[config.mk]
export PLATFORM = asap7
export DESIGN_NAME = ul_rd_ram_control_s
export DESIGN_NICKNAME = d
export VERILOG_FILES = /design/src/rtl/ul_rd_ram_control_s.sv
export SDC_FILE = /design/constraint.sdc
export NUM_CORES = 1
export LEC_CHECK = 0
export BUFFER_PORTS_ARGS = -buffer_cell BUFx3_ASAP7_75t_R
export CAP_MARGIN = 5
export CORE_MARGIN = 1
export CORE_UTILIZATION = 55
export CORNER = TC
export CTS_CLUSTER_SIZE = 20
export DETAILED_ROUTE_END_ITERATION = 12
export PLACE_DENSITY = 0.77
export SETUP_SLACK_MARGIN = 5.0
export SYNTH_ARGS = -nofsm -noshare
export SYNTH_HDL_FRONTEND = slang
export SYNTH_SLANG_ARGS = --single-unit
[constraint.sdc]
# times in ps, capacitances in fF
create_clock -name clk -period 310 [get_ports clk]
set_input_delay 62 -clock clk [delete_from_list [all_inputs] [get_ports clk]]
set_output_delay 62 -clock clk [all_outputs]
set_load 5 [all_outputs]
[src/rtl/ul_rd_ram_control_s.sv]
// ---------------------------------------------------------------------------
// ul_rd_ram_control_s
//
// Read side of the uplink ping-pong RAM. It watches the writer's per-bank
// full flags, reads one full bank as a frame of FRAME_LEN 10-bit words, and
// streams the words to the uplink sender over a valid/ready handshake. When
// the whole frame has been accepted, it returns a one-cycle release pulse for
// that bank so the writer can clear its full flag.
//
// Ports
//   clk             system clock
//   nRst            synchronous active-low reset
//   UlRAM_wr_state  bank full flags from the writer (bit0=RAM0, bit1=RAM1)
//   rdUlRAMAddr     RAM read address (0 when no read is issued)
//   rdUlRAMEn       RAM read enable; rdUlRAMData is valid one cycle later
//   rdUlRAMData     RAM read data
//   UlRAM_rd_state  one-cycle bank release pulse (bit0=RAM0, bit1=RAM1)
//   outData         frame word to the sender
//   outValid        outData valid
//   outReady        sender accepts the word when outValid && outReady
//   outSof          marks the first word of a frame
//   outEof          marks the last word of a frame
//   rdBusy          high from bank selection until the release cycle
//   frameCnt        frames released since reset (wraps)
// ---------------------------------------------------------------------------
module ul_rd_ram_control_s #(
    parameter int          FRAME_LEN = 262,
    parameter logic [9:0]  RAM0_BASE = 10'd0,
    parameter logic [9:0]  RAM1_BASE = 10'd512
) (
    input  logic        clk,
    input  logic        nRst,
    input  logic [1:0]  UlRAM_wr_state,
    output logic [9:0]  rdUlRAMAddr,
    output logic        rdUlRAMEn,
    input  logic [9:0]  rdUlRAMData,
    output logic [1:0]  UlRAM_rd_state,
    output logic [9:0]  outData,
    output logic        outValid,
    input  logic        outReady,
    output logic        outSof,
    output logic        outEof,
    output logic        rdBusy,
    output logic [15:0] frameCnt
);

    localparam logic [2:0] S_IDLE    = 3'd0;
    localparam logic [2:0] S_READ    = 3'd1;
    localparam logic [2:0] S_DRAIN   = 3'd2;
    localparam logic [2:0] S_RELEASE = 3'd3;
    localparam logic [2:0] S_GUARD   = 3'd4;

    localparam logic [8:0] LEN9  = 9'(FRAME_LEN);
    localparam logic [8:0] LAST9 = 9'(FRAME_LEN - 1);

    logic [2:0]  state_q,      state_d;
    logic        bank_q,       bank_d;
    logic        bank_ptr_q,   bank_ptr_d;
    logic [8:0]  issue_cnt_q,  issue_cnt_d;
    logic [8:0]  accept_cnt_q, accept_cnt_d;
    logic        inflight_q,   inflight_d;
    logic        infl_sof_q,   infl_sof_d;
    logic        infl_eof_q,   infl_eof_d;
    // Buffer entries hold {sof, eof, data}; buf0 is the head.
    logic [11:0] buf0_q,       buf0_d;
    logic [11:0] buf1_q,       buf1_d;
    logic [1:0]  buf_cnt_q,    buf_cnt_d;
    logic [15:0] frame_cnt_q,  frame_cnt_d;

    logic        pop;
    logic        issue;
    logic [1:0]  occ;
    logic [1:0]  cnt_mid;
    logic [9:0]  base;

    always_comb begin
        base = bank_q ? RAM1_BASE : RAM0_BASE;
        pop  = (buf_cnt_q != 2'd0) && outReady;

        // Occupancy counts the word leaving this cycle as already gone, so a
        // read can be issued every cycle while the sender keeps up.
        occ   = buf_cnt_q - 2'(pop) + 2'(inflight_q);
        issue = (state_q == S_READ) && (issue_cnt_q < LEN9) && (occ < 2'd2);

        // Two-entry FIFO: pop shifts the tail into the head, the RAM return
        // lands in the first free slot after the pop.
        buf0_d  = buf0_q;
        buf1_d  = buf1_q;
        cnt_mid = buf_cnt_q - 2'(pop);
        if (pop) begin
            buf0_d = buf1_q;
        end
        if (inflight_q) begin
            if (cnt_mid == 2'd0) begin
                buf0_d = {infl_sof_q, infl_eof_q, rdUlRAMData};
            end else begin
                buf1_d = {infl_sof_q, infl_eof_q, rdUlRAMData};
            end
        end
        buf_cnt_d = cnt_mid + 2'(inflight_q);

        // Frame markers travel with the read so they line up with its data.
        inflight_d = issue;
        infl_sof_d = (issue_cnt_q == 9'd0);
        infl_eof_d = (issue_cnt_q == LAST9);

        issue_cnt_d  = issue_cnt_q;
        accept_cnt_d = accept_cnt_q;
        if (issue && (issue_cnt_q < LEN9)) begin
            issue_cnt_d = issue_cnt_q + 9'd1;
        end
        if (pop && (accept_cnt_q < LEN9)) begin
            accept_cnt_d = accept_cnt_q + 9'd1;
        end

        state_d     = state_q;
        bank_d      = bank_q;
        bank_ptr_d  = bank_ptr_q;
        frame_cnt_d = frame_cnt_q;

        case (state_q)
            S_IDLE: begin
                // The pointer bank wins ties, which keeps frames alternating.
                if (UlRAM_wr_state[bank_ptr_q]) begin
                    bank_d       = bank_ptr_q;
                    issue_cnt_d  = 9'd0;
                    accept_cnt_d = 9'd0;
                    state_d      = S_READ;
                end else if (UlRAM_wr_state[~bank_ptr_q]) begin
                    bank_d       = ~bank_ptr_q;
                    issue_cnt_d  = 9'd0;
                    accept_cnt_d = 9'd0;
                    state_d      = S_READ;
                end
            end
            S_READ: begin
                if (issue && (issue_cnt_q == LAST9)) begin
                    state_d = S_DRAIN;
                end
            end
            S_DRAIN: begin
                if (accept_cnt_q == LEN9) begin
                    state_d = S_RELEASE;
                end
            end
            S_RELEASE: begin
                bank_ptr_d  = ~bank_q;
                frame_cnt_d = frame_cnt_q + 16'd1;
                state_d     = S_GUARD;
            end
            S_GUARD: begin
                // One idle cycle lets the writer's flag clear propagate.
                state_d = S_IDLE;
            end
            default: begin
                state_d = S_IDLE;
            end
        endcase
    end

    always_ff @(posedge clk) begin
        if (!nRst) begin
            state_q      <= S_IDLE;
            bank_q       <= 1'b0;
            bank_ptr_q   <= 1'b0;
            issue_cnt_q  <= 9'd0;
            accept_cnt_q <= 9'd0;
            inflight_q   <= 1'b0;
            infl_sof_q   <= 1'b0;
            infl_eof_q   <= 1'b0;
            buf0_q       <= 12'd0;
            buf1_q       <= 12'd0;
            buf_cnt_q    <= 2'd0;
            frame_cnt_q  <= 16'd0;
        end else begin
            state_q      <= state_d;
            bank_q       <= bank_d;
            bank_ptr_q   <= bank_ptr_d;
            issue_cnt_q  <= issue_cnt_d;
            accept_cnt_q <= accept_cnt_d;
            inflight_q   <= inflight_d;
            infl_sof_q   <= infl_sof_d;
            infl_eof_q   <= infl_eof_d;
            buf0_q       <= buf0_d;
            buf1_q       <= buf1_d;
            buf_cnt_q    <= buf_cnt_d;
            frame_cnt_q  <= frame_cnt_d;
        end
    end

    always_comb begin
        rdUlRAMEn      = issue;
        rdUlRAMAddr    = issue ? (base + {1'b0, issue_cnt_q}) : 10'd0;
        UlRAM_rd_state = (state_q == S_RELEASE) ? (bank_q ? 2'b10 : 2'b01) : 2'b00;
        outValid       = (buf_cnt_q != 2'd0);
        outData        = outValid ? buf0_q[9:0] : 10'd0;
        outSof         = outValid & buf0_q[11];
        outEof         = outValid & buf0_q[10];
        rdBusy         = (state_q == S_READ) || (state_q == S_DRAIN) || (state_q == S_RELEASE);
        frameCnt       = frame_cnt_q;
    end

endmodule
[asap7_excerpts/config.mk]
# From asap7/config.mk (excerpt)
# A value set with ?= is a default, which the design's own settings replace.
export DONT_USE_CELLS          = *x1p*_ASAP7* *xp*_ASAP7*
export DONT_USE_CELLS          += SDF* ICG*
export MIN_ROUTING_LAYER       ?= M2
export MIN_CLK_ROUTING_LAYER   ?= M4
export MAX_ROUTING_LAYER       ?= M7
[asap7_excerpts/tech.lef]
# From asap7/lef/asap7_tech_1x_201209.lef (excerpt)
LAYER M1
  TYPE ROUTING ;
  DIRECTION VERTICAL ;
  PITCH 0.036 ;
  WIDTH 0.018 ;
END M1
LAYER M2
  TYPE ROUTING ;
  DIRECTION HORIZONTAL ;
  WIDTH 0.018 ;
  PITCH 0.045 0.036 ;
END M2
LAYER M3
  TYPE ROUTING ;
  DIRECTION VERTICAL ;
  PITCH 0.036 ;
  WIDTH 0.018 ;
END M3
LAYER M4
  TYPE ROUTING ;
  DIRECTION HORIZONTAL ;
  PITCH 0.048 ;
  WIDTH 0.024 ;
END M4
LAYER M5
  TYPE ROUTING ;
  DIRECTION VERTICAL ;
  PITCH 0.048 ;
  WIDTH 0.024 ;
END M5
LAYER M6
  TYPE ROUTING ;
  DIRECTION HORIZONTAL ;
  PITCH 0.064 ;
  WIDTH 0.032 ;
END M6
LAYER M7
  TYPE ROUTING ;
  DIRECTION VERTICAL ;
  PITCH 0.064 ;
  WIDTH 0.032 ;
  TYPE ROUTING ;
  DIRECTION VERTICAL ;
END M7
# From asap7/lef/asap7sc7p5t_28_R_1x_220121a.lef (excerpt)
SITE asap7sc7p5t
  CLASS CORE ;
  SIZE 0.054 BY 0.270 ;
END asap7sc7p5t
[asap7_excerpts/setRC.tcl]
# From asap7/setRC.tcl (excerpt)
# kohm/um and fF/um, for estimates until the routed wires are extracted.
set_layer_rc -layer M2 -resistance 4.62311E-02 -capacitance 1.84542E-01
set_layer_rc -layer M3 -resistance 3.63251E-02 -capacitance 1.53955E-01
set_layer_rc -layer M4 -resistance 2.03083E-02 -capacitance 1.89434E-01
set_layer_rc -layer M5 -resistance 1.93005E-02 -capacitance 1.71593E-01
set_layer_rc -layer M6 -resistance 1.18619E-02 -capacitance 1.76146E-01
set_layer_rc -layer M7 -resistance 1.25311E-02 -capacitance 1.47030E-01
set_wire_rc -signal -resistance 3.23151E-02 -capacitance 1.73323E-01
set_wire_rc -clock -resistance 5.13971E-02 -capacitance 1.44549E-01
[asap7_excerpts/cells.lib]
/* Parts of the Liberty data used for synthesis and timing (excerpt, values as in the source).
   Cells: for some kinds of gate, the type with the most total area after synthesis of the first
   run. It also covers part of the worst setup path after layout of the first run. Some of that
   path's arcs have their delay table, with only the index points near the path's slews and loads.
   Where several tables fit an arc's edges, the slowest sets its delay; tables that set no delay on
   this path are left out. Units and nominal conditions, the same in each file, are given once.
   Other cells, attributes and tables are omitted. */
/* asap7/lib/NLDM/asap7sc7p5t_AO_RVT_TT_nldm_211120.lib.gz */
library (asap7sc7p5t_AO_RVT_TT_nldm_211120) {
  delay_model : table_lookup;
  capacitive_load_unit (1,ff);
  leakage_power_unit : "1pW";
  time_unit : "1ps";
  voltage_unit : "1V";
  nom_temperature : 25;
  nom_voltage : 0.7;
  operating_conditions (PVT_0P7V_25C) {
    process : 1;
    temperature : 25;
    voltage : 0.7;
  }
  cell (AOI211x1_ASAP7_75t_R) {
    area : 0.17496;
    leakage_power () {
      value : 89.8689;
    }
    pin (Y) {
      direction : output;
      function : "(!A1 * !B * !C) + (!A2 * !B * !C)";
    }
    pin (A1) {
      direction : input;
      capacitance : 0.821352;
    }
    pin (A2) {
      direction : input;
      capacitance : 0.905058;
    }
    pin (B) {
      direction : input;
      capacitance : 0.880672;
    }
    pin (C) {
      direction : input;
      capacitance : 0.96419;
    }
  }
}
/* asap7/lib/NLDM/asap7sc7p5t_INVBUF_RVT_TT_nldm_220122.lib.gz */
library (asap7sc7p5t_INVBUF_RVT_TT_nldm_211120) {
  lu_table_template (delay_template_7x7_x1) {
    variable_1 : input_net_transition;
    variable_2 : total_output_net_capacitance;
  }
  cell (BUFx3_ASAP7_75t_R) {
    area : 0.08748;
    pin (Y) {
      direction : output;
      function : "A";
      timing () {
        related_pin : "A";
        timing_sense : positive_unate;
        timing_type : combinational;
        cell_rise (delay_template_7x7_x1) {
          index_1 ("5, 10, 20");
          index_2 ("2.88, 5.76");
          values ( \
            "17.743, 21.9643", \
            "19.5031, 23.7218", \
            "22.7706, 26.961" \
          );
        }
      }
    }
    pin (A) {
      direction : input;
      capacitance : 0.62959;
    }
  }
  cell (BUFx6f_ASAP7_75t_R) {
    area : 0.1458;
    pin (Y) {
      direction : output;
      function : "A";
      timing () {
        related_pin : "A";
        timing_sense : positive_unate;
        timing_type : combinational;
        cell_fall (delay_template_7x7_x1) {
          index_1 ("20, 40");
          index_2 ("5.76, 11.52, 23.04");
          values ( \
            "23.4789, 27.2467, 33.9522", \
            "29.6023, 33.501, 40.2615" \
          );
        }
      }
    }
    pin (A) {
      direction : input;
      capacitance : 1.20287;
    }
  }
}
/* asap7/lib/NLDM/asap7sc7p5t_OA_RVT_TT_nldm_211120.lib.gz */
library (asap7sc7p5t_OA_RVT_TT_nldm_211120) {
  lu_table_template (delay_template_7x7_x1) {
    variable_1 : input_net_transition;
    variable_2 : total_output_net_capacitance;
  }
  cell (OA21x2_ASAP7_75t_R) {
    area : 0.10206;
    pin (Y) {
      direction : output;
      function : "(A1 * B) + (A2 * B)";
      timing () {
        related_pin : "B";
        timing_sense : positive_unate;
        timing_type : combinational;
        when : "(A1 * !A2)";
        cell_rise (delay_template_7x7_x1) {
          index_1 ("20, 40, 80");
          index_2 ("1.44, 2.88");
          values ( \
            "25.2324, 28.9025", \
            "29.2952, 33.0099", \
            "35.3927, 39.2085" \
          );
        }
      }
    }
    pin (A1) {
      direction : input;
      capacitance : 0.554684;
    }
    pin (A2) {
      direction : input;
      capacitance : 0.584891;
    }
    pin (B) {
      direction : input;
      capacitance : 0.572654;
    }
  }
}
/* asap7/lib/NLDM/asap7sc7p5t_SEQ_RVT_TT_nldm_220123.lib */
library (asap7sc7p5t_SEQ_RVT_TT_nldm_220123) {
  lu_table_template (delay_template_7x7) {
    variable_1 : input_net_transition;
    variable_2 : total_output_net_capacitance;
  }
  cell (DFFHQNx1_ASAP7_75t_R) {
    area : 0.2916;
    leakage_power () {
      value : 229.737;
    }
    pin (QN) {
      direction : output;
      function : "IQN";
      timing () {
        related_pin : "CLK";
        timing_sense : non_unate;
        timing_type : rising_edge;
        cell_rise (delay_template_7x7) {
          index_1 ("10, 20, 40");
          index_2 ("1.44, 2.88, 5.76");
          values ( \
            "53.4897, 61.4278, 74.7336", \
            "56.7494, 64.6866, 77.9935", \
            "62.1524, 70.0953, 83.3979" \
          );
        }
      }
    }
    pin (CLK) {
      direction : input;
      capacitance : 0.474736;
    }
    pin (D) {
      direction : input;
      capacitance : 0.558822;
    }
    ff (IQN,IQNN) {
      clocked_on : "CLK";
      next_state : "!D";
    }
  }
}
/* asap7/lib/NLDM/asap7sc7p5t_SIMPLE_RVT_TT_nldm_211120.lib.gz */
library (asap7sc7p5t_SIMPLE_RVT_TT_nldm_211120) {
  lu_table_template (delay_template_7x7_x1) {
    variable_1 : input_net_transition;
    variable_2 : total_output_net_capacitance;
  }
  cell (AND3x1_ASAP7_75t_R) {
    area : 0.08748;
    leakage_power () {
      value : 100.76;
    }
    pin (Y) {
      direction : output;
      function : "(A * B * C)";
    }
    pin (A) {
      direction : input;
      capacitance : 0.589755;
    }
    pin (B) {
      direction : input;
      capacitance : 0.553015;
    }
    pin (C) {
      direction : input;
      capacitance : 0.55229;
    }
  }
  cell (NOR2x1_ASAP7_75t_R) {
    area : 0.08748;
    pin (Y) {
      direction : output;
      function : "(!A * !B)";
      timing () {
        related_pin : "B";
        timing_sense : negative_unate;
        timing_type : combinational;
        cell_rise (delay_template_7x7_x1) {
          index_1 ("5, 10, 20");
          index_2 ("0.72, 1.44");
          values ( \
            "8.21993, 11.1629", \
            "9.71345, 12.7294", \
            "12.2779, 15.8252" \
          );
        }
      }
    }
    pin (A) {
      direction : input;
      capacitance : 1.00136;
    }
    pin (B) {
      direction : input;
      capacitance : 1.01718;
    }
  }
  cell (NOR3x1_ASAP7_75t_R) {
    area : 0.16038;
    pin (Y) {
      direction : output;
      function : "(!A * !B * !C)";
      timing () {
        related_pin : "C";
        timing_sense : negative_unate;
        timing_type : combinational;
        cell_fall (delay_template_7x7_x1) {
          index_1 ("5, 10, 20");
          index_2 ("0.72, 1.44");
          values ( \
            "11.7411, 14.3339", \
            "13.4164, 16.0082", \
            "16.862, 19.4781" \
          );
        }
      }
    }
    pin (A) {
      direction : input;
      capacitance : 1.31584;
    }
    pin (B) {
      direction : input;
      capacitance : 1.27821;
    }
    pin (C) {
      direction : input;
      capacitance : 1.2352;
    }
  }
  cell (OR4x1_ASAP7_75t_R) {
    area : 0.10206;
    pin (Y) {
      direction : output;
      function : "(A) + (B) + (C) + (D)";
      timing () {
        related_pin : "B";
        timing_sense : positive_unate;
        timing_type : combinational;
        cell_fall (delay_template_7x7_x1) {
          index_1 ("10, 20");
          index_2 ("2.88, 5.76, 11.52");
          values ( \
            "46.0291, 57.0658, 76.7878", \
            "48.1986, 59.2439, 78.9521" \
          );
        }
      }
    }
    pin (A) {
      direction : input;
      capacitance : 0.596175;
    }
    pin (B) {
      direction : input;
      capacitance : 0.551855;
    }
    pin (C) {
      direction : input;
      capacitance : 0.547777;
    }
    pin (D) {
      direction : input;
      capacitance : 0.567232;
    }
  }
}
# [Word-level counts from Yosys, hierarchy flattened]
# Index checks and enable logic that the tools add are counted.
[totals] regBits=68 input_bits=15 out_inout_bits=43 wordCells=79
[op_classes] addsub=6 magnitude_cmp=5 eq_ne=8 mux=27 bitwise=5 reduce_logical=16
[ops] cell="two-way mux 9 bit" n=8
[ops] cell="two-way mux 12 bit" n=3
[ops] cell="two-way mux 10 bit" n=3
[ops] cell="adder 9 x 1 -> 9 bit (second input constant)" n=2
[ops] cell="equality test 9 bit (second input constant)" n=2
[ops] cell="less-than comparator 9 bit (second input constant)" n=2
[ops] cell="adder 16 x 1 -> 16 bit (second input constant)" n=1
[ops] cell="two-way mux 3 bit" n=4
[ops] cell="one-hot mux 3 bit (4 select lines)" n=1
[ops] cell="adder 10 x 9 -> 10 bit" n=1
[ops] cell="zero test 9 bit" n=1
[ops] cell="equality test 3 x 2 -> 1 bit (second input constant)" n=2
[ops] cell="logical AND 1 bit" n=6
[ops] cell="two-way mux 1 bit" n=6
[ops] cell="less-than comparator 1 x 2 -> 1 bit (second input constant)" n=2
[ops] cell="two-way mux 2 bit" n=2
[ops] cell="AND reduction 2 bit" n=2
[ops] cell="nonzero test 2 bit" n=2
[ops] cell="equality test 3 x 1 -> 1 bit (second input constant)" n=1
[ops] cell="zero test 3 bit" n=1
[ops] cell="inequality test 3 bit (second input constant)" n=1
[ops] cell="inverter 1 bit" n=3
[ops] cell="AND reduction 3 bit" n=1
[ops] cell="adder 2 x 1 -> 2 bit" n=1
[ops] cell="7 further kinds" n=9

# [Longest topological paths before layout]
# Gate-level depths: netlist of the first run.
[logic_depth] word_depth=11 depth_mapped=8 ltp_nobuf=6

# [Least setup slack after synthesis of the first run]
# OpenSTA, ideal clock, no wires.
[synth_path] path_kind="register to output" start="reg issue_cnt_q[3]" end="out rdUlRAMAddr[2]" t_arrival_ps=246.9 required_ps=248.0 setup_slack_ps=1.1 stages_incl_launch_ff=6 path_buffers=1 cell_sequence="DFFHQNx1 AND5x1 AOI21x1 OR4x1 BUFx3 NOR2x1"
[synth_via] elab_chain_len=4
[synth_rtl] item="start, declared" line="59" rtl="logic [8:0] issue_cnt_q, issue_cnt_d;"
[synth_rtl] item="start signal, assigned" line="179" rtl="issue_cnt_q <= issue_cnt_d;"
[synth_rtl] item="less-than comparator 9 bit" line="83" rtl="issue = (state_q == S_READ) && (issue_cnt_q < LEN9) && (occ < 2'd2);"
[synth_rtl] item="logical AND 1 bit (2 in a row)" line="83"
[synth_rtl] item="two-way mux 10 bit" line="193" rtl="rdUlRAMAddr = issue ? (base + {1'b0, issue_cnt_q}) : 10'd0;"
[synth_rtl] item="end, declared" line="34" rtl="output logic [9:0] rdUlRAMAddr,"
# Every way passes these cells.

# [Final worst setup path of the first run]
[layout_path] start="reg buf_cnt_q[1]" end="out rdUlRAMAddr[7]"
[layout_via] elab_chain_len=7
[layout_rtl] item="start, declared" line="67" rtl="logic [1:0] buf_cnt_q, buf_cnt_d;"
[layout_rtl] item="start signal, assigned" line="186" rtl="buf_cnt_q <= buf_cnt_d;"
[layout_rtl] item="nonzero test 2 bit" line="78" rtl="pop = (buf_cnt_q != 2'd0) && outReady;"
[layout_rtl] item="logical AND 1 bit" line="78"
[layout_rtl] item="subtractor 2 x 1 -> 2 bit *" line="82" rtl="occ = buf_cnt_q - 2'(pop) + 2'(inflight_q);"
[layout_rtl] item="adder 2 x 1 -> 2 bit *" line="82"
[layout_rtl] item="less-than comparator 2 bit *" line="83"
[layout_rtl] item="logical AND 1 bit *" line="83"
[layout_rtl] item="two-way mux 10 bit *" line="193"
# Every way passes the cells marked *; elsewhere a longest branch is shown, timed or not.

# [Use of the excerpt's cells after synthesis of the first run]
[synth_cell_usage] cell="DFFHQNx1" n=68 area_um2=19.829
[synth_cell_usage] cell="AND3x1" n=35 area_um2=3.062
[synth_cell_usage] cell="AOI211x1" n=13 area_um2=2.274
[synth_cell_usage] cell="NOR2x1" n=23 area_um2=2.012
[synth_cell_usage] cell="OR4x1" n=12 area_um2=1.225
[synth_cell_usage] cell="OA21x2" n=10 area_um2=1.021
[synth_cell_usage] cell="NOR3x1" n=5 area_um2=0.802
[synth_cell_usage] cell="BUFx3" n=6 area_um2=0.525
[synth_cell_usage] cell="BUFx6f" n=1 area_um2=0.146
[synth_cell_usage] cell="types not in the excerpt (19)" n=210 area_um2=18.677
[synth_cell_usage] cell="total" n=383 area_um2=49.572

# [Cell delays on the worst setup path of the routed design of the first run]
# Extracted parasitics: loads include the wires, and delays are computed at the effective capacitance, not at the whole load.
[layout_path_start] path_kind="register to output" launch_clk_at_ps=62.5
[layout_path_arcs] cell="DFFHQNx1" pins="CLK->QN" edges="rise->rise" wire_delay_in_ps=0.0 input_slew_ps=34.6 output_load_fF=3.96 cell_delay_ps=73.5
[layout_path_arcs] cell="OA21x2" pins="B->Y" edges="rise->rise" wire_delay_in_ps=0.2 input_slew_ps=47.3 output_load_fF=1.94 cell_delay_ps=31.7
[layout_path_arcs] cell="NOR3x1" pins="C->Y" edges="rise->fall" wire_delay_in_ps=0.1 input_slew_ps=15.0 output_load_fF=0.69 cell_delay_ps=15.0
[layout_path_arcs] cell="OR4x1" pins="B->Y" edges="fall->fall" wire_delay_in_ps=0.1 input_slew_ps=16.6 output_load_fF=3.68 cell_delay_ps=50.2
[layout_path_arcs] cell="BUFx6f" pins="A->Y" edges="fall->fall" wire_delay_in_ps=0.7 input_slew_ps=35.6 output_load_fF=7.94 cell_delay_ps=29.5
[layout_path_arcs] cell="NOR2x1" pins="B->Y" edges="fall->rise" wire_delay_in_ps=0.5 input_slew_ps=15.0 output_load_fF=0.91 cell_delay_ps=11.9
[layout_path_arcs] cell="BUFx3" pins="A->Y" edges="rise->rise" wire_delay_in_ps=0.1 input_slew_ps=14.2 output_load_fF=5.20 cell_delay_ps=24.0
[layout_capture] t_arrival_ps=300.5 required_ps=248.0 setup_slack_ps=-52.5

==> results.ini, run 1 <==
[timing]
worst_hold_slack_ps=23.0
fmax_mhz=2760
hold_viol_final=0
min_period_ps=363
clock_skew_ps=6.49
maxSlewViolCount=0
slew_headroom_pct=65.4
tightest_slew_ps=111
setup_ws_ps=-52.5
setup_viol=26
tns_ps=-959
finalCritPeriodShare_pct=117
rsz0062_at_grt=yes

[power]
switchingPower_mw=0.140
p_int_mw=0.412
combinationalPowerShare_pct=13.1
leakage_nw=68.1
vdd_ir_drop_max_mv=3.79
clkPwrFrac_pct=37.7
power_frac_seq_pct=49.2
p_per_area_mw_per_mm2=8850
switching_share_pct=25.4

[layout]
nNetsFinal=490
area_growth_pct=25.9
fin_util_pct=71.9
seq_area_um2=19.8
multi_input_area_um2=26.4
diodes=0
num-fill-cells=466
layout-drive-gt1-share_pct=42.3
stdcell_area_um2=62.4
finalNonFillerCells=548

[logic_synthesis]
ys.flop_type=DFFHQNx1
syn_area_per_cell_um2=0.129
synth_top_cells_by_count=68 x DFFHQNx1, 35 x AND3x1, 34 x INVx1
syn_nets=398
netlist.area_leader.share_pct=40.0
synth-seq-cells=68
synth_cell_types=28
synth-seq-area-share_pct=40.0
async_flop_share_pct=0
yosys-top-cells-area=DFFHQNx1 40%, AND3x1 6.2%, AND2x2 5.5%, AOI211x1 4.6%, NOR2x1 4.1%
yosysTopAreaCell=DFFHQNx1
yosysMostFrequentCell=DFFHQNx1
syn-instance-count=383
syn_area_um2=49.6
yosys_warnings=1

[clock_network]
clockRootBuffer=BUFx2
ctsHoldBuffers=0
max-clock-path-buffers=2
insertion_delay_ps=64
clock-sinks=68
clk_pin_slew_ps=38
htree_levels=3
cts_tree=built
cts_made_buffers=9

[die]
die_x_um=11.5
fp.dieH_um=11.5
start_util_pct=57.1
num_rows=34
die-area_um2=132
io_pins=58
core_area_um2=86.8

[global_route]
busiest_layer=M2
grt.m4_usage_pct=2.31
grt_usage_pct=8.47
grt_use_m2_pct=18.4
grt_pass1_vias=3548
grt_pass1_wl_um=1510
grt_util_m3_pct=17.0
grt_max_degree=48
grt_overflow=0

[run]
max_cap_viol_count=0

[drt]
num_vias=3659
wirelength_um=919
drc=0
first_iter_violations=88
avgViaCountPerCell=6.68
dr.pass1.iters=4
ant_nets=0
wl_per_cell_um=1.68

[outcome]
status=complete, but fails checks
violations=negative setup slack

[placement]
portBuffers=57
placed_cells=511
place.gp.congestion=0.523
dpl.hpwl_um=624
dpl_cell_area_um2=57.2

[setup_path]
cp.required_ps=248
cp-end-kind=output pin
cp-start-kind=register
path_class=register to output pin
cp_max_fo=7
arrival_ps=301

[worst_hold_path]
min_path_type=input port to register

[state kept, by name, summed over array words and instances (netlist names)]
signal and count:
bank_q 1, inflight_q 1, bank_ptr_q 1, infl_eof_q 1
infl_sof_q 1, buf_cnt_q 2, accept_cnt_q 9, buf1_q 12
buf0_q 12, frameCnt 16, issue_cnt_q 9, state_q 3
[final timing paths]
kind | start | to | slack [ps] | cells after the start
max | buf_cnt_q[1] | rdUlRAMAddr[7] | -53 | 6
min | rdUlRAMData[8] | buf1_q[8] | 23 | 2
max reg2reg | buf_cnt_q[0] | accept_cnt_q[7] | -0.3 | 7
min reg2reg | accept_cnt_q[8] | accept_cnt_q[8] | 59 | 1
[power groups by stage]
stage	Combinational [mW]	Sequential [mW]	Clock, mW
after floorplan	0.0494	0.282	0
after global placement	0.0615	0.283	0
after detailed placement	0.0621	0.283	0
after CTS	0.0698	0.272	0.209
after global routing	0.0757	0.272	0.216
final	0.0725	0.272	0.208
[cells in the final DEF (no fill, tap or decap), types with 3 or more instances in the layout]
cell / count
AOI21x1: 5
INVx1: 32
OR4x1: 12
OR2x2: 6
BUFx6f: 17
BUFx3: 90
NOR3x1: 5
OA211x2: 14
AND3x1: 35
XNOR2x2: 7
DFFHQNx1: 68
OAI21x1: 11
AND4x1: 4
AOI211x1: 13
NOR2x2: 3
OR3x1: 21
AND2x2: 29
NOR2x1: 20
OA21x2: 10
AND5x1: 3
INVx3: 3
NAND2x1: 22
BUFx2: 9
AO21x1: 18
OR5x1: 5
[worst max-delay path: stages, from the launching register on]
cell and delay (ps):
DFFHQNx1 74, OA21x2 32, NOR3x1 15, OR4x1 50, BUFx6f 30, NOR2x1 12
BUFx3 24
[metrics by stage]
step	total power [mW]	setup WS, ps
global placement	0.345	6.54
CTS	0.551	-52.7
floorplan	0.331	1.12
finish	0.552	-52.5
detailed placement	0.345	4.01
global route	0.563	-63.2
[metal layers]
metal,vias to the layer above,share of wire [%],routed length (um)
M6,0,0,0
M3,181,49,453
M4,44,6.1,56
M5,0,4.6,42
M7,-,0,0
M1,1494,-,-
M2,1940,40,367
[cell type report]
class	instances	area share [%]
clock inverters	3	0.397
well taps	68	3.18
clock buffers	13	2.83
multi-input cells	253	42.3
flip-flops and latches	68	31.8
inverters	35	2.55
repair buffers	108	17.0
[what timing repair did]
item                       CTS  global route
setup buffers               13             8
pin swaps                    8            10
gates resized for setup     28             8
setup endpoints to repair   34            31
[cell families after synthesis]
family,Yosys count,share of synthesized area (%)
AO/OA/AOI/OAI,72,17.2
XOR/XNOR,11,3.62
buffers and inverters,62,7.41
flip-flops,68,40.0
AND/OR/NAND/NOR,170,31.8
Note: power is estimated with default switching activity, not from simulation.
==> run 2, diff against run 1 <==
CELL_PAD_IN_SITES_DETAIL_PLACEMENT = 1   (was default)
CELL_PAD_IN_SITES_GLOBAL_PLACEMENT = 2   (was default)
CORE_UTILIZATION = 40   (was 55)
PLACE_DENSITY = 0.84   (was 0.77)
clock period = 455 ps   (was 310 ps; I/O delays follow)
==> run 2 against run 1 <==
The flow now finishes without violations. Critical endpoint is now rdUlRAMAddr[0]. Critical path depth unchanged. Non-clock buffer count decreased by 41. Largest power group unchanged. Design area decreased by 7.8%. Largest cell class unchanged. Total power decreased by 35%. Flip-flop and latch count unchanged.
==> results.ini, run 2 (synthesis results as in run 1) <==
[setup_path]
cp-end-kind=output pin  ; unchanged
startpoint=issue_cnt_q[3]  ; was buf_cnt_q[1]
cp.required_ps=364  ; was 248 ps
worstRegToRegCells=7  ; unchanged
cp-start-kind=register  ; unchanged
cp_max_fo=14  ; was 7
path_class=register to output pin  ; unchanged
arrival_ps=345  ; was 301 ps
path_cells=AND5x1 > AOI21x1 > OR4x2 > BUFx6f > NOR2x1 > BUFx3  ; was OA21x2 > NOR3x1 > OR4x1 > BUFx6f > NOR2x1 > BUFx3
r2r_start=buf_cnt_q[1]  ; was buf_cnt_q[0]
worstReg2RegEnd=buf0_q[5]  ; was accept_cnt_q[7]
critPathMaxStageDelay_ps=71  ; was 74 ps
r2r_slack_ps=98  ; was -0.3 ps
cp_slowest_cell=DFFHQNx2  ; was DFFHQNx1

[power]
power.total_mw=0.357  ; was 0.552 mW
p_per_area_mw_per_mm2=6200  ; was 8850 mW/mm2
vdd_ir_drop_max_mv=2.97  ; was 3.79 mV
leakage_nw=56.6  ; was 68.1 nW

[timing]
hold_viol_final=0  ; unchanged
fmax_mhz=2290
clock_skew_ps=3.70  ; was 6.49 ps
worst_hold_slack_ps=59.0  ; was 23.0 ps
maxSlewViolCount=0  ; unchanged
tightest_slew_ps=125  ; was 111 ps
setup_viol=0  ; was 26
min_period_ps=436
tns_ps=0  ; was -959 ps
rsz0062_at_grt=no  ; was yes
slew_headroom_pct=61.0  ; was 65.4%
finalCritPeriodShare_pct=95.9

[layout]
area_growth_pct=16.0  ; was 25.9%
fin_util_pct=48.1  ; was 71.9%
diodes=0  ; unchanged
final_cell_mix=66 x DFFHQNx1, 66 x BUFx3, 35 x AND3x1  ; was 90 x BUFx3, 68 x DFFHQNx1, 35 x AND3x1
nNetsFinal=449  ; was 490
layout-drive-gt1-share_pct=35.9  ; was 42.3%
largest_reg_flops=16  ; unchanged

[clock_network]
htree_levels=3  ; unchanged
max-clock-path-buffers=2  ; unchanged
clockRootBuffer=BUFx4  ; was BUFx2
cts_made_buffers=9  ; unchanged
cts_tree=built  ; unchanged
clk_pin_slew_ps=22  ; was 38 ps
clock-sinks=68  ; unchanged
insertion_delay_ps=62  ; was 64 ps

[placement]
place.gp.congestion=0.522  ; was 0.523
dpl.hpwl_um=653  ; was 624 um
portBuffers=57  ; unchanged

[drt]
dr.pass1.iters=4  ; unchanged
wl_per_cell_um=1.79  ; was 1.68 um
drc=0  ; unchanged
wirelength_um=926  ; was 919 um
avgViaCountPerCell=6.57  ; was 6.68
ant_nets=0  ; unchanged
num_vias=3397  ; was 3659
first_iter_violations=67  ; was 88

[global_route]
grt_overflow=0  ; unchanged
grt_usage_pct=6.75  ; was 8.47%
grt_max_degree=49  ; was 48
grt_pass1_vias=3429  ; was 3548
grt_pass1_wl_um=1560  ; was 1510 um

[die]
die-area_um2=172  ; was 132 um2
fp.dieH_um=13.1  ; was 11.5 um
start_util_pct=41.5  ; was 57.1%
io_pins=58  ; unchanged
core_area_um2=120  ; was 86.8 um2
num_rows=40  ; was 34
die_x_um=13.1  ; was 11.5 um

[worst_hold_path]
hold_start=rdUlRAMData[3]  ; was rdUlRAMData[8]
min_path_type=input port to register  ; unchanged
holdPathEnd=buf1_q[3]  ; was buf1_q[8]
min_path_cells=2  ; unchanged

[run]
max_cap_viol_count=0  ; unchanged

[outcome]
status=completed  ; was complete, but fails checks

[run 2: through the flow]
stage / cell area [um2] / cells / worst slack (ps)
after floorplan: 49.6 / 383 / 90.2
after global placement: 55.3 / 499 / 56.9
after detailed placement: 55.3 / 499 / 54.1
after CTS: 57.2 / 513 / 10.1
after global routing: 57.5 / 517 / 5.13
final: 57.5 / 517 / 18.6
[run 2: routing by layer]
layer / part of all wire (%) / wire length [um] / GRT usage [%]
M7: 0 / 0 / 0
M6: 0 / 0 / 0
M5: 4.0 / 37 / 2.94
M4: 5.7 / 53 / 2.10
M3: 48 / 445 / 13.0
M2: 42 / 389 / 15.0
[run 2: power by group]
part           switching (mW)  internal (mW)
logic                  0.0214         0.0182
registers             0.00407          0.182
clock network          0.0596         0.0715
total                  0.0851          0.271
[run 2: area by class of cell]
class                           count  area, um2
Multi-Input combinational cell    253       26.1
Clock buffer                       14       1.78
Tap cell                           80       2.33
Fill cell                         824       62.0
Sequential cell                    68       19.9
Timing Repair Buffer               67       5.92
Inverter                           35       1.55
[run 2: what timing repair did]
item | in CTS | in global routing
resized for setup | 2 | 1
setup buffers | 0 | 4
endpoints found under the setup margin | 9 | 9
pin swaps | 0 | 0
hold buffers | 0 | 0
[run 2: worst max path at each step]
stage | slack (ps) | endpoint
global route | 5 | rdUlRAMAddr[0]
finish | 19 | rdUlRAMAddr[0]
global placement | 57 | rdUlRAMAddr[0]
floorplan | 90 | rdUlRAMAddr[2]
CTS | 10 | rdUlRAMAddr[0]
detailed placement | 54 | rdUlRAMAddr[0]
[run 2: worst max-delay path: cells and delay by family, from the launching register on]
kind | cells | cell delay, ps
AND/OR/NAND/NOR | 3 | 133
buffers and inverters | 2 | 62
flip-flops | 1 | 71
AO/OA/AOI/OAI | 1 | 15
